<file path="src/rtl/board_loader_if.sv">
// Engine-side handshake bundle for board_loader.
//   pattern  : committed board image (bit k = cell k), stable while load_req=1
//   load_req : committed image waiting for the engine
//   load_ack : engine has copied pattern
// master = loader side, slave = engine side.
interface board_loader_if #(
  parameter int CELLS = 64
);
  logic [CELLS-1:0] pattern;
  logic             load_req;
  logic             load_ack;

  modport master (output pattern, output load_req, input load_ack);
  modport slave  (input pattern, input load_req, output load_ack);
endinterface

</file>
<file path="src/rtl/board_loader.sv">
// board_loader: upstream feeder for the Game of Life engine.
// Captures a CELLS-bit board image from a 3-wire serial port or a 4-entry
// preset ROM, commits it on a frame boundary and offers it to the engine
// through a req/ack handshake.
// Ports:
//   clk, reset         pixel clock, synchronous active-high reset
//   spi_sclk/mosi/cs_n async serial port (data sampled on sclk rise)
//   preset_sel, preset_go  load ROM[preset_sel] on a 1-cycle go pulse
//   frame_start        1-cycle pulse at start of vertical blank
//   eng                handshake bundle (pattern, load_req, load_ack)
//   busy               FSM not idle
//   overrun            sticky: serial frame dropped or malformed
module board_loader #(
  parameter int CELLS       = 64,
  parameter int SYNC_STAGES = 2
) (
  input  logic                  clk,
  input  logic                  reset,
  input  logic                  spi_sclk,
  input  logic                  spi_mosi,
  input  logic                  spi_cs_n,
  input  logic [1:0]            preset_sel,
  input  logic                  preset_go,
  input  logic                  frame_start,
  board_loader_if.master        eng,
  output logic                  busy,
  output logic                  overrun
);

  localparam int CW = $clog2(CELLS + 1);

  typedef enum logic [1:0] {IDLE, SHIFT, READY, REQ} state_e;

  // Synchronisers. sclk/cs_n carry one extra flop so edges are detected
  // between the last synced stage and its delayed copy.
  logic [SYNC_STAGES:0]   sclk_q;
  logic [SYNC_STAGES:0]   csn_q;
  logic [SYNC_STAGES-1:0] mosi_q;

  logic sclk_rise, csn_fall, csn_rise, mosi_s;

  state_e           state_q;
  logic [CELLS-1:0] shreg_q;
  logic [CELLS-1:0] pattern_q;
  logic [CW-1:0]    count_q;
  logic             load_req_q;
  logic             overrun_q;

  function automatic logic [CELLS-1:0] rom_image(input logic [1:0] sel);
    logic [CELLS-1:0] img;
    case (sel)
      2'd0:    img = CELLS'(64'h50A8_8888_0609_0909);
      2'd1:    img = CELLS'(64'h0000_0000_0007_0402);
      2'd2:    img = CELLS'(64'h0000_0000_3800_0000);
      default: img = '0;
    endcase
    return img;
  endfunction

  always_ff @(posedge clk) begin
    if (reset) begin
      sclk_q <= '0;
      csn_q  <= '1;  // idle-high so leaving reset never fakes a cs_n fall
      mosi_q <= '0;
    end else begin
      sclk_q <= {sclk_q[SYNC_STAGES-1:0], spi_sclk};
      csn_q  <= {csn_q[SYNC_STAGES-1:0], spi_cs_n};
      mosi_q <= {mosi_q[SYNC_STAGES-2:0], spi_mosi};
    end
  end

  assign sclk_rise = sclk_q[SYNC_STAGES-1] & ~sclk_q[SYNC_STAGES];
  assign csn_fall  = ~csn_q[SYNC_STAGES-1] & csn_q[SYNC_STAGES];
  assign csn_rise  = csn_q[SYNC_STAGES-1] & ~csn_q[SYNC_STAGES];
  assign mosi_s    = mosi_q[SYNC_STAGES-1];

  always_ff @(posedge clk) begin
    if (reset) begin
      state_q    <= IDLE;
      shreg_q    <= '0;
      pattern_q  <= '0;
      count_q    <= '0;
      load_req_q <= 1'b0;
      overrun_q  <= 1'b0;
    end else begin
      case (state_q)
        IDLE: begin
          if (csn_fall) begin
            state_q <= SHIFT;
            count_q <= '0;
          end else if (preset_go) begin
            shreg_q <= rom_image(preset_sel);
            state_q <= READY;
          end
        end
        SHIFT: begin
          // A cs_n rise closes the frame before any coincident sclk rise.
          if (csn_rise) begin
            if (count_q == CW'(CELLS)) begin
              state_q <= READY;
            end else begin
              state_q   <= IDLE;
              overrun_q <= 1'b1;
            end
          end else if (sclk_rise && (count_q != CW'(CELLS))) begin
            shreg_q <= {shreg_q[CELLS-2:0], mosi_s};
            count_q <= count_q + CW'(1);
          end
        end
        READY: begin
          if (csn_fall) overrun_q <= 1'b1;
          if (frame_start) begin
            pattern_q  <= shreg_q;
            load_req_q <= 1'b1;
            state_q    <= REQ;
          end
        end
        REQ: begin
          if (csn_fall) overrun_q <= 1'b1;
          if (eng.load_ack) begin
            load_req_q <= 1'b0;
            state_q    <= IDLE;
          end
        end
        default: state_q <= IDLE;
      endcase
    end
  end

  assign eng.pattern  = pattern_q;
  assign eng.load_req = load_req_q;
  assign busy         = (state_q != IDLE);
  assign overrun      = overrun_q;

endmodule

</file>
<file path="src/flat_wrapper.sv">
// flat-port wrapper written by rule: the top's interface ports become plain ports
module board_loader_flat 
#(
  parameter int CELLS       = 64,
  parameter int SYNC_STAGES = 2
)
  (clk, reset, spi_sclk, spi_mosi, spi_cs_n, preset_sel, preset_go, frame_start, busy, overrun, eng_pattern, eng_load_req, eng_load_ack);
  board_loader_if #(.CELLS(CELLS)) eng_i ();
  input  logic clk;
  input  logic reset;
  input  logic spi_sclk;
  input  logic spi_mosi;
  input  logic spi_cs_n;
  input  logic [1:0] preset_sel;
  input  logic preset_go;
  input  logic frame_start;
  output logic busy;
  output logic overrun;
  output wire logic [$bits(eng_i.pattern)-1:0] eng_pattern;
  output wire logic [$bits(eng_i.load_req)-1:0] eng_load_req;
  input wire logic [$bits(eng_i.load_ack)-1:0] eng_load_ack;
  assign eng_pattern = eng_i.pattern;
  assign eng_load_req = eng_i.load_req;
  assign eng_i.load_ack = eng_load_ack;
  board_loader #(.CELLS(CELLS), .SYNC_STAGES(SYNC_STAGES)) u_core (.clk(clk), .reset(reset), .spi_sclk(spi_sclk), .spi_mosi(spi_mosi), .spi_cs_n(spi_cs_n), .preset_sel(preset_sel), .preset_go(preset_go), .frame_start(frame_start), .eng(eng_i), .busy(busy), .overrun(overrun));
endmodule
</file>
<file path="config.mk">
export PLATFORM = asap7
export DESIGN_NAME = board_loader_flat
export DESIGN_NICKNAME = d
export VERILOG_FILES = /design/src/rtl/board_loader_if.sv /design/src/rtl/board_loader.sv /design/src/flat_wrapper.sv
export SDC_FILE = /design/constraint.sdc
export NUM_CORES = 1
export LEC_CHECK = 0
export BUFFER_PORTS_ARGS = -buffer_cell BUFx2_ASAP7_75t_R
export CAP_MARGIN = 5
export CORE_ASPECT_RATIO = 1.75
export CORE_MARGIN = 0.75
export CORE_UTILIZATION = 53
export CORNER = BC
export CTS_CLUSTER_SIZE = 24
export DETAILED_ROUTE_END_ITERATION = 10
export PLACE_DENSITY_LB_ADDON = 0.05
export SLEW_MARGIN = 20
export SYNTH_ARGS = -nofsm -noshare
export SYNTH_HDL_FRONTEND = slang
export SYNTH_SLANG_ARGS = --single-unit
</file>
<file path="constraint.sdc">
# times in ps, capacitances in fF
create_clock -name clk -period 209 [get_ports clk]
set_clock_uncertainty 15 [all_clocks]
set_input_delay 20.9 -clock clk [delete_from_list [all_inputs] [get_ports clk]]
set_output_delay 20.9 -clock clk [all_outputs]
set_load 5 [all_outputs]
</file>
After elaboration in Yosys (flattened, before gate mapping)

Index checks and enable logic that the tools add are counted.
W data, S select, Z words.

Bits in registers: 147
Bits of input ports: 10
Output and inout bits: 67
Logic and storage cells: 72

Add/subtract/negate cells: 1
Equality and inequality tests: 18
Muxes and demuxes: 24
Bitwise gates (word level): 6
Reductions and logical operators: 14

Operators by type and width:

| operator              | count |
|---|---|
| $mux W64              | 4 |
| $pmux W63 S3          | 1 |
| $pmux W64 S2          | 1 |
| $mux W7               | 3 |
| $pmux W7 S2           | 1 |
| $mux W2               | 6 |
| $ne A2 B2 Y1 const B  | 6 |
| $reduce_and A4 Y1     | 3 |
| $ne A2 B1 Y1 const B  | 4 |
| $pmux W2 S4           | 1 |
| $reduce_bool A2 Y1    | 4 |
| $add A7 B1 Y7 const B | 1 |
| $eq A7 B7 Y1 const B  | 1 |
| $ne A7 B7 Y1 const B  | 1 |
| $eq A2 B2 Y1 const B  | 3 |
| $mux W1               | 5 |
| $reduce_and A5 Y1     | 1 |
| $eq A2 B1 Y1 const B  | 2 |
| $logic_not A2 Y1      | 2 |
| $pmux W1 S2           | 2 |
| $and A1 B1 Y1         | 3 |
| $ne A3 B2 Y1 const B  | 1 |
| $not A1 Y1            | 3 |
| $reduce_and A3 Y1     | 1 |
| 3 further kinds       | 3 |

Longest topological paths before layout

Gate-level depths: netlist of the first run.

Word-level depth: 6
Mapped depth: 9

Worst setup path after synthesis of the first run

No wires, ideal clock.

Path type: flip-flop to flip-flop
From: register u_core.state_q[0]
To: register u_core.shreg_q[35]
Arrival time: 189.0 ps
Data required time: 181.0 ps
Setup slack: -7.9 ps
Cell stages (with the launch flop): 9
Buffers on the path: 3
Cells stage by stage: DFFHQNx1 -> INVx2 -> AND2x2 -> AND3x2 -> BUFx6f -> OA22x2 -> BUFx6f -> BUFx12f -> AOI221x1

Cells in the longest elaborated chain, start to end: 3
Elaborated cells between the ends (all ways): 9
Those cells by class: eq/ne (5); mux (1); reduce/logical (3)

Ends and longest elaborated chain:

| item                                                  | line                | source |
|---|---|---|
| start: declaration                                    | board_loader.sv:42  | `state_e state_q;` |
| start signal: assignment                              | board_loader.sv:79  | `state_q <= IDLE;` |
| start signal: assignment                              | board_loader.sv:89  | `state_q <= SHIFT;` |
| start signal: assignment                              | board_loader.sv:93  | `state_q <= READY;` |
| $eq A2 B1 Y1 or $logic_not A2 Y1 (tied branches)      | board_loader.sv:86  | `case (state_q)` |
| $ne A2 B2 Y1 (no source line) (tied with other cells) | n/a                 |  |
| $reduce_and A5 Y1 (no source line)                    | n/a                 |  |
| end signal: assignment                                | board_loader.sv:92  | `shreg_q <= rom_image(preset_sel);` |
| end signal: assignment                                | board_loader.sv:106 | `shreg_q <= {shreg_q[CELLS-2:0], mosi_s};` |
| end: declaration                                      | board_loader.sv:43  | `logic [CELLS-1:0] shreg_q;` |

Parallel ways exist; a longest one is shown, timed or not.
A chain may end at the register's enable or synchronous reset.

Final worst setup path of the first run

From: register u_core.count_q[5]
To: register u_core.shreg_q[10]

Cells in the longest elaborated chain, start to end: 4

Ends and longest elaborated chain:

| item                               | line                | source |
|---|---|---|
| start: declaration                 | board_loader.sv:45  | `logic [CW-1:0] count_q;` |
| start signal: assignment           | board_loader.sv:107 | `count_q <= count_q + CW'(1);` |
| $ne A7 B7 Y1                       | board_loader.sv:105 | `end else if (sclk_rise && (count_q != CW'(CELLS))) begin` |
| $logic_and A1 B1 Y1                | board_loader.sv:105 |  |
| $ne A2 B1 Y1 (no source line)      | n/a                 |  |
| $reduce_and A5 Y1 (no source line) | n/a                 |  |

Every way passes these cells.

==> metrics.txt, run 1 <==
share of layout cells above drive strength 1=41.8%; CTS tree=done; final routed DRC violation total=0; Ys Warns=1; max layer used=M5; Post-Place Worst Slack=between 1 and 1.5 ps; Synth cell types=33; Seq/Total Area, Yosys=approximately 47%; final hold violations=0; Int Pwr=about 2200 uW; min Tclk post-route=roughly 200 ps; routed vias/inst=6.66; final net count=790; synthesis-stage register bit count=147; outcome=finished clean; Cell Area, Synth=91.5 um^2; Slew HR=between 70% and 80%; IR drop worst, VDD=about 10000 uV; DP Cell Count=around 850; antenna cell count=0; crit path max fanout=32; Final Routed Wirelength=roughly 1.7 mm; Worst R2R Setup Slack=5 ps; post-route setup slack=between 4 and 5 ps; CP arrival=approximately 240 ps; Starting Density=between 50% and 60%; CP Capture Type=flip-flop; crit path max-delay cell type=DFFHQNx1; Die Height=roughly 19 um; Final period util=between 90 and 100%; M2 wire length=around 590 um; Combinational Power Share=approximately a fifth; hold crit path type=in -> reg; leak pwr=0.0729 uW; H-Tree Depth=4; Crit path largest cell delay=approximately 42 ps; Congestion Overflow GR=0; post-detail-place hpwl=about 1.2 mm; vias=slightly above 6000; number of port buffers=between 70 and 80; Hold Path Origin=spi_sclk; Slew Limit Fails=0; Critical Path RT=approximately 240 ps; Reg power frac=40.7%; Worst R2R Start=u_core.count_q[5]; Max Cap Violations=0; # rows=64; Layout Cells excl Fill=a little over 900; vias in the first global route=about 6000; Num CTS Buffers=17; commonest non-fill, non-tap cell in the layout=DFFHQNx1; Die W=around 11 um; maximum clock frequency=slightly below 5 GHz; gpl congestion=0.551; IO Count=slightly below 80; Setup-failing EPs final=0; fin util=about 65%; Layout area overhead=21.0%; Switch Pwr=between 800 and 900 uW; Hold WS=1.55 ps; root buffer cell=BUFx4; syn avg cell area=approximately 0.14 um^2; Post-Synthesis Cells=around 660; GRT Total Usage=around a tenth; Filler Cell Count=902; initial DRC count=approximately 130; CTS clk-pin slew, worst paths=around 13 ps; Setup CP Type=reg -> reg; worst skew pair latency=64 ps; Slew @ Worst Pin=between 80 and 90 ps; drt wl/cell=about 1.9 um; CP startpoint=u_core.count_q[5]; cells along the critical path=AND4x2 -> NAND3x2 -> AND3x2 -> BUFx10 -> OA222x2 -> AOI211x1; most frequent cells in the layout=DFFHQNx1 (145), BUFx2 (107), INVx1 (80); power per standard cell area=between 20000 and 30000 nW/um^2; M4 Wirelength=slightly below 90 um; full die area=~220 um^2; startpoint types=flip-flop; largest net degree at the start of global routing=46; net count after synthesis=roughly 670; sw frac=28.2%; ANT nets after route=0; Initial DRT Pass Iterations=4; M3 wire length=about 1000 um; Max Buffers Root-to-Sink=2; total core area=~170 um^2; first-pass GRT wire length=2.83 mm; Clock power frac=around two fifths; Sink Count=147
[repair_timing]
action,CTS,global route
endpoints found under the hold margin,50,7
endpoints found under the setup margin,24,41
resized for setup,4,1
pin swaps,0,3
hold buffers,29,2
setup buffers,4,8
cloned,1,0
[layout make-up]
class / count / area (um^2) / area share (%)
Sequential cell: 147 / 42.9 / 38.7
Multi-Input combinational cell: 378 / 40.8 / 36.8
Timing Repair Buffer: 155 / 13.3 / 12.0
Clock buffer: 26 / 5.53 / 4.99
Tap cell: 128 / 3.73 / 3.37
Inverter: 81 / 3.57 / 3.23
Clock inverter: 5 / 0.933 / 0.843
[path summary, 6_finish.rpt]
kind / endpoint / depth (start not counted)
max: u_core.shreg_q[10] / 6
min: u_core.sclk_q[0] / 6
max reg2reg: u_core.shreg_q[10] / 6
min reg2reg: u_core.csn_q[1] / 1
[flip-flops by register name, summed over array words and instances, names as in the netlist]
| name | cells |
|---|---|
| u_core.eng.pattern | 64 |
| u_core.eng.load_req | 1 |
| u_core.shreg_q | 64 |
| u_core.state_q | 2 |
| u_core.csn_q | 3 |
| u_core.count_q | 7 |
| u_core.sclk_q | 3 |
| u_core.overrun | 1 |
| u_core.mosi_q | 2 |
[kinds of logic (layout without fill, tap and decap cells)]
logic type	after synthesis	after routing	share of synthesized area (%)
AO/OA/AOI/OAI	168	168	23.7
buffers and inverters	137	267	8.83
AND/OR/NAND/NOR	209	209	20.5
flip-flops	147	147	46.9
adder cells (fa/ha/maj)	1	1	0.143
[power groups by stage]
stage | clock (uW) | sequential, uW | combinational (uW)
after floorplan | 0 | 1300 | 474
after CTS | 1210 | 1280 | 632
after global routing | 1250 | 1280 | 674
final | 1210 | 1270 | 647
after detailed placement | 0 | 1310 | 600
after global placement | 0 | 1310 | 595
[critical path: cells and delay by family, from the launching register on]
family	cells	cell delay, ps
AND/OR/NAND/NOR	3	65
flip-flops	1	42
AO/OA/AOI/OAI	2	37
buffers and inverters	1	24
[layer usage]
metal / up-vias / track usage, %
M4: 74 / 2.60
M2: 3313 / 18.4
M5: 0 / 3.62
M1: 2480 / -
M7: - / 0
M6: 0 / 0
M3: 256 / 23.3
[stage by stage]
step | power [uW] | setup TNS [ps] | cell area, um^2
floorplan | 1770 | -12.0 | 91.6
detailed placement | 1910 | 0 | 101
finish | 3130 | 0 | 111
global placement | 1900 | 0 | 101
CTS | 3120 | 0 | 110
global route | 3200 | -0.00586 | 111
[synthesized netlist by cell type]
| master | instances | area, um^2 |
|---|---|---|
| AND3x1 | 5 | 0.437 |
| OR5x1 | 1 | 0.117 |
| INVx2 | 1 | 0.0583 |
| DFFHQNx1 | 147 | 42.9 |
| AOI221x1 | 16 | 3.27 |
| BUFx12f | 1 | 0.262 |
| NOR2x2 | 1 | 0.146 |
| MAJx2 | 1 | 0.131 |
| OAI21x1 | 2 | 0.233 |
| AOI211x1 | 9 | 1.57 |
| AOI21x1 | 49 | 5.72 |
| AND4x2 | 1 | 0.117 |
| NAND2x1 | 71 | 6.21 |
| OA211x2 | 73 | 8.51 |
| OA21x2 | 6 | 0.612 |
| AND3x2 | 1 | 0.102 |
| OR4x1 | 2 | 0.204 |
| AND2x2 | 5 | 0.437 |
| BUFx3 | 2 | 0.175 |
| INVx1 | 80 | 3.50 |
| AO221x1 | 1 | 0.146 |
| AO31x2 | 1 | 0.233 |
| OR3x1 | 66 | 5.77 |
| AND4x1 | 2 | 0.204 |
| OA22x2 | 1 | 0.146 |
| BUFx6f | 3 | 0.437 |
| NOR2x1 | 7 | 0.612 |
| NAND3x2 | 1 | 0.292 |
| OR2x2 | 45 | 3.94 |
| OA222x2 | 4 | 0.700 |
| NAND3x1 | 1 | 0.160 |
| BUFx2 | 50 | 3.65 |
| AO21x1 | 6 | 0.525 |
(Power assumes the default switching activity.)
==> run 2, diff against run 1 <==
--- a/config.mk
+++ b/config.mk
@@ -7,9 +7,11 @@
 export LEC_CHECK = 0
 export BUFFER_PORTS_ARGS = -buffer_cell BUFx2_ASAP7_75t_R
 export CAP_MARGIN = 5
+export CELL_PAD_IN_SITES_DETAIL_PLACEMENT = 2
+export CELL_PAD_IN_SITES_GLOBAL_PLACEMENT = 2
 export CORE_ASPECT_RATIO = 1.75
 export CORE_MARGIN = 0.75
-export CORE_UTILIZATION = 53
+export CORE_UTILIZATION = 42
 export CORNER = BC
 export CTS_CLUSTER_SIZE = 24
 export DETAILED_ROUTE_END_ITERATION = 10
==> constraint.sdc (replaced) <==
# times in ps, capacitances in fF
create_clock -name clk -period 266 [get_ports clk]
set_clock_uncertainty 15 [all_clocks]
set_input_delay 26.6 -clock clk [delete_from_list [all_inputs] [get_ports clk]]
set_output_delay 26.6 -clock clk [all_outputs]
set_load 5 [all_outputs]
==> run 2 against run 1 <==
Compared with the run above:
- combinational power is 28% lower
- hold slack better by 2.7 ps
- clock power is 17% lower
- non-clock buffer count is 32 lower
==> metrics.txt, run 2 (synthesis results as in run 1) <==
outcome=finished clean; leak pwr=0.0688 uW (-5.7%); Starting Density=42.3% (-11 points); largest net degree at the start of global routing=46 (unchanged); fin util=49.7% (-15 points); worst skew pair latency=65 ps (about the same); power per standard cell area=23100 nW/um^2 (-18%); total core area=216 um^2 (+27%); Num CTS Buffers=17 (unchanged); most frequent cells in the layout=DFFHQNx1 (147), BUFx2 (103), INVx1 (80); routed vias/inst=6.68 (+0.40%); Max Buffers Root-to-Sink=2 (unchanged); crit path max fanout=30 (-6.3%); final net count=758 (-4.1%); GRT M4 Usage=2.63% (+0.037 points); crit path max-delay cell type=DFFHQNx1; Final period util=87.9% (-9.9 points); GRT Total Usage=9.28% (-0.71 points); share of layout cells above drive strength 1=39.0% (-2.8 points); Setup-failing EPs final=0 (unchanged); gpl congestion=0.541 (-1.9%); Fin Setup TNS=0 ps (unchanged); initial DRC count=143 (+13%); # rows=72 (+13%); vias in the first global route=6349 (+5.9%); M3 Track Usage GR=22.2% (-1.1 points); Congestion Overflow GR=0 (unchanged); drt wl/cell=2.15 um (+14%); CTS tree=done; H-Tree Depth=4 (unchanged); final routed DRC violation total=0 (unchanged); Setup CP Type=reg -> reg; IR drop worst, VDD=8990 uV (-11%); min Tclk post-route=234 ps (+29.4 ps); startpoint types=flip-flop; hold crit path type=in -> reg; Critical Path RT=306 ps (+63 ps); CP arrival=274 ps (+36 ps); RSZ-0062 raised after global routing=no; layer with the highest usage=M3; M2 usage=16.8% (-1.7 points); Slew @ Worst Pin=107 ps (+17.5 ps); Initial DRT Pass Iterations=4 (unchanged); root buffer cell=BUFx4; Slew HR=66.5% (-5.5 points); Die Height=21.0 um (+11%); Max Cap Violations=0 (unchanged); Layout area overhead=17.4%; post-detail-place hpwl=1.33 mm (+14%); antenna cell count=0 (unchanged); number of port buffers=76 (unchanged); commonest non-fill, non-tap cell in the layout=DFFHQNx1; ANT nets after route=0 (unchanged); maximum clock frequency=4.28 GHz (-13%); Post-CTS Setup Inserts=0 (-4); Sink Count=147 (unchanged); Final Routed Wirelength=1.95 mm (+12%); Die W=12.7 um (+11%); Crit path largest cell delay=52 ps (+10 ps); IO Count=77 (unchanged); vias=6047 (-1.2%); CTS clk-pin slew, worst paths=13 ps (about the same); first-pass GRT wire length=3.13 mm (+11%); cells along the critical path=AND2x2 -> NAND3x2 -> AND3x2 -> BUFx3 -> OA222x2 -> AOI211x1; full die area=266 um^2 (+23%); CP Capture Type=flip-flop; final hold violations=0 (unchanged); Slew Limit Fails=0 (unchanged)
==> run 2: path summary, 6_finish.rpt <==
| path | cells past startpoint | start | slack, ps | to |
|---|---|---|---|---|
| min reg2reg | 1 | u_core.csn_q[0] | 14 | u_core.csn_q[1] |
| max reg2reg | 6 | u_core.count_q[1] | 32 | u_core.shreg_q[1] |
| max | 6 | u_core.count_q[1] | 32 | u_core.shreg_q[1] |
| min | 5 | preset_sel[0] | 4 | u_core.shreg_q[10] |
==> run 2: timing repair <==
action,CTS,global route
hold buffers,27,0
setup endpoints to repair,0,0
gates resized for setup,0,0
hold endpoints to repair,39,0
==> run 2: final cells by class <==
class                      count  area, um^2
tap                          144        4.20
inverter                      81        3.56
multi-input combinational    378        40.7
sequential                   147        42.9
clock buffer                  26        6.05
fill                        1408         109
clock inverter                 6       0.496
timing repair buffer         123        9.61
==> run 2: critical path, delay by kind of cell, from the launching register on <==
family,cells,cell delay (ps)
AND/OR/NAND/NOR,3,73
buffers and inverters,1,32
flip-flops,1,52
AO/OA/AOI/OAI,2,43
==> run 2: report_power, final <==
group	internal, uW	total [uW]	switching (uW)	leakage (uW)
Clock	662	1010	352	0.00625
Combinational	177	463	286	0.0385
Sequential	956	1000	46.0	0.0240
Total	1790	2480	684	0.0688
==> run 2: routing by layer <==
layer,wire [um],share of wire [%],vias up
M3,1120,57,163
M7,0,0,-
M4,72,3.7,59
M6,0,0,0
M5,53,2.7,0
M2,703,36,3408
M1,-,-,2417
==> run 2: stage by stage <==
stage	instance area (um^2)	total power, uW	hold WS (ps)	setup WS (ps)	instances
floorplan	91.5	1390	13.8	49.1	662
global placement	98.9	1470	15.8	40.1	846
detailed placement	98.9	1480	16.0	37.0	846
CTS	107	2500	0.321	35.1	905
global route	107	2540	1.48	25.7	905
finish	107	2480	4.21	32.1	905
==> run 3, diff against run 2 <==
==> constraint.sdc (replaced) <==
# times in ps, capacitances in fF
create_clock -name clk -period 266 [get_ports clk]
set_clock_uncertainty 15 [all_clocks]
set_input_delay 79.8 -clock clk [delete_from_list [all_inputs] [get_ports clk]]
set_output_delay 79.8 -clock clk [all_outputs]
set_load 5 [all_outputs]
==> run 3 against run 2 <==
Compared with the run above:
- register-to-register slack lost 6 ps
- sequential power is essentially flat
- non-clock buffer count shrank 23
- via count shrank 1.6%
- sequential share of layout area grew 0.47 points
- final area shrank 1.2%
- first-iteration DRC count shrank 49%
- global-route usage is essentially flat
- combinational power shrank 0.9%
- utilization shrank 0.57 points
- hold slack gained 8.9 ps
- critical endpoint is now busy
- largest cell class unchanged
==> metrics.txt, run 3 (synthesis results as in run 1) <==
outcome=finished clean; post-route setup slack=8.39 ps (-23.7 ps); worst skew pair latency=63 ps (-2 ps); Sink Count=147 (unchanged); initial DRC count=73 (-49%); root buffer cell=BUFx4; leak pwr=0.0682 uW (-0.80%); Num CTS Buffers=17 (unchanged); CP arrival=163 ps (-111 ps); routed vias/inst=6.75 (+0.96%); Slew HR=69.4% (+2.8 points); IO Count=77 (unchanged); power per standard cell area=23200 nW/um^2 (+0.63%); final net count=735 (-3.0%); vias=5950 (-1.6%); Fin Setup TNS=0 ps (unchanged); Layout area overhead=16.1%; Final Routed Wirelength=1.95 mm (+0.36%); Worst Path Buf+Inv=1 (unchanged); Critical Path RT=171 ps (-135 ps); CP Capture Type=output port; total core area=216 um^2 (unchanged); hold crit path type=in -> reg; post-detail-place hpwl=1.33 mm (-0.46%); CTS tree=done; GRT Total Usage=9.24% (-0.039 points); CTS clk-pin slew, worst paths=13 ps (about the same); Starting Density=42.3% (unchanged); number of port buffers=76 (unchanged); IR drop worst, VDD=8620 uV (-4.1%); most frequent cells in the layout=DFFHQNx1 (147), INVx1 (80), BUFx2 (78); hold buffers post-CTS=0 (-100%); Final period util=96.8% (+8.9 points); maximum clock frequency=3.88 GHz (-9.2%); Initial DRT Pass Iterations=3 (-1); Post-Place Worst Slack=26.4 ps (-10.7 ps); Worst R2R Setup Slack=26 ps (-6 ps); Slew Limit Fails=0 (unchanged); antenna cell count=0 (unchanged); Worst R2R Start=u_core.state_q[0]; startpoint types=flip-flop; Max Cap Violations=0 (unchanged); largest net degree at the start of global routing=43 (-6.5%); # rows=72 (unchanged); Crit path largest cell delay=59 ps (+7 ps); crit path max-delay cell type=DFFHQNx1; Slew @ Worst Pin=98.0 ps (-9.07 ps); Congestion Overflow GR=0 (unchanged); share of layout cells above drive strength 1=37.1% (-1.9 points); ANT nets after route=0 (unchanged); Setup-failing EPs final=0 (unchanged); H-Tree Depth=4 (unchanged); Max Buffers Root-to-Sink=2 (unchanged); Die Height=21.0 um (unchanged); crit path max fanout=9 (-70%); gpl congestion=0.553 (+2.2%); drt wl/cell=2.21 um (+3.0%); Die W=12.7 um (unchanged); commonest non-fill, non-tap cell in the layout=DFFHQNx1; CP startpoint=u_core.state_q[1]; Worst path top cell family by delay=flip-flops; Setup CP Type=reg -> out; final hold violations=0 (unchanged); RSZ-0062 raised after global routing=no; first-pass GRT wire length=3.13 mm (about the same); min Tclk post-route=258 ps (+23.7 ps); final total power=2460 uW (-0.53%); Hold Path Origin=spi_mosi; final routed DRC violation total=0 (unchanged); cells along the critical path=NAND2x1 -> BUFx2; vias in the first global route=6209 (-2.2%); full die area=266 um^2 (unchanged)
-- run 3: cell type report --
| cell class | count | area (um^2) |
|---|---|---|
| inverters | 81 | 3.56 |
| multi-input cells | 378 | 40.7 |
| flip-flops and latches | 147 | 42.9 |
| repair buffers | 100 | 8.24 |
| clock inverters | 5 | 0.685 |
| fillers | 1359 | 110 |
| clock buffers | 27 | 5.99 |
| well taps | 144 | 4.20 |
-- run 3: worst reg2reg max path, delay by kind of cell, from the launching register on --
| kind | cells | stage delay [ps] |
|---|---|---|
| buf+inv | 3 | 72 |
| flops | 1 | 41 |
| compound gates | 2 | 43 |
| simple gates | 2 | 62 |
-- run 3: path summary, 6_finish.rpt --
path                                            to  depth (start not counted)
worst min-delay path              u_core.mosi_q[0]                          2
worst min register to register    u_core.mosi_q[1]                          1
worst max-delay path                          busy                          2
worst max register to register  u_core.shreg_q[18]                          7
-- run 3: report_power, final --
| part | internal (uW) | switching (uW) |
|---|---|---|
| Clock | 653 | 352 |
| Sequential | 956 | 45.9 |
| Combinational | 171 | 287 |
| Total | 1780 | 685 |
-- run 3: metal layers --
layer  GRT usage, %  up-vias  share of wire, %  wire (um)
M1                -     2371                 -          -
M2             17.3     3348                36        710
M3             22.1      174                57       1120
M4             2.13       57               3.6         70
M5             2.74        0               2.6         51
M6                0        0                 0          0
M7                0        -                 0          0
-- run 3: through the flow --
stage | hold slack [ps] | instances | instance area (um^2) | util (%)
4_1_cts | 9.86 | 882 | 106 | 49.1
6_report | 13.1 | 882 | 106 | 49.1
3_3_place_gp | 15.8 | 848 | 99.3 | 45.9
2_1_floorplan | 15.4 | 662 | 91.5 | -
3_5_place_dp | 16.2 | 848 | 99.3 | 45.9
5_1_grt | 9.02 | 882 | 106 | 49.1
-- run 3: timing repair --
item,4_1_cts,5_1_grt
endpoints found under the hold margin,0,0
endpoints found under the setup margin,1,0
gates resized for setup,1,0
setup buffers,1,0
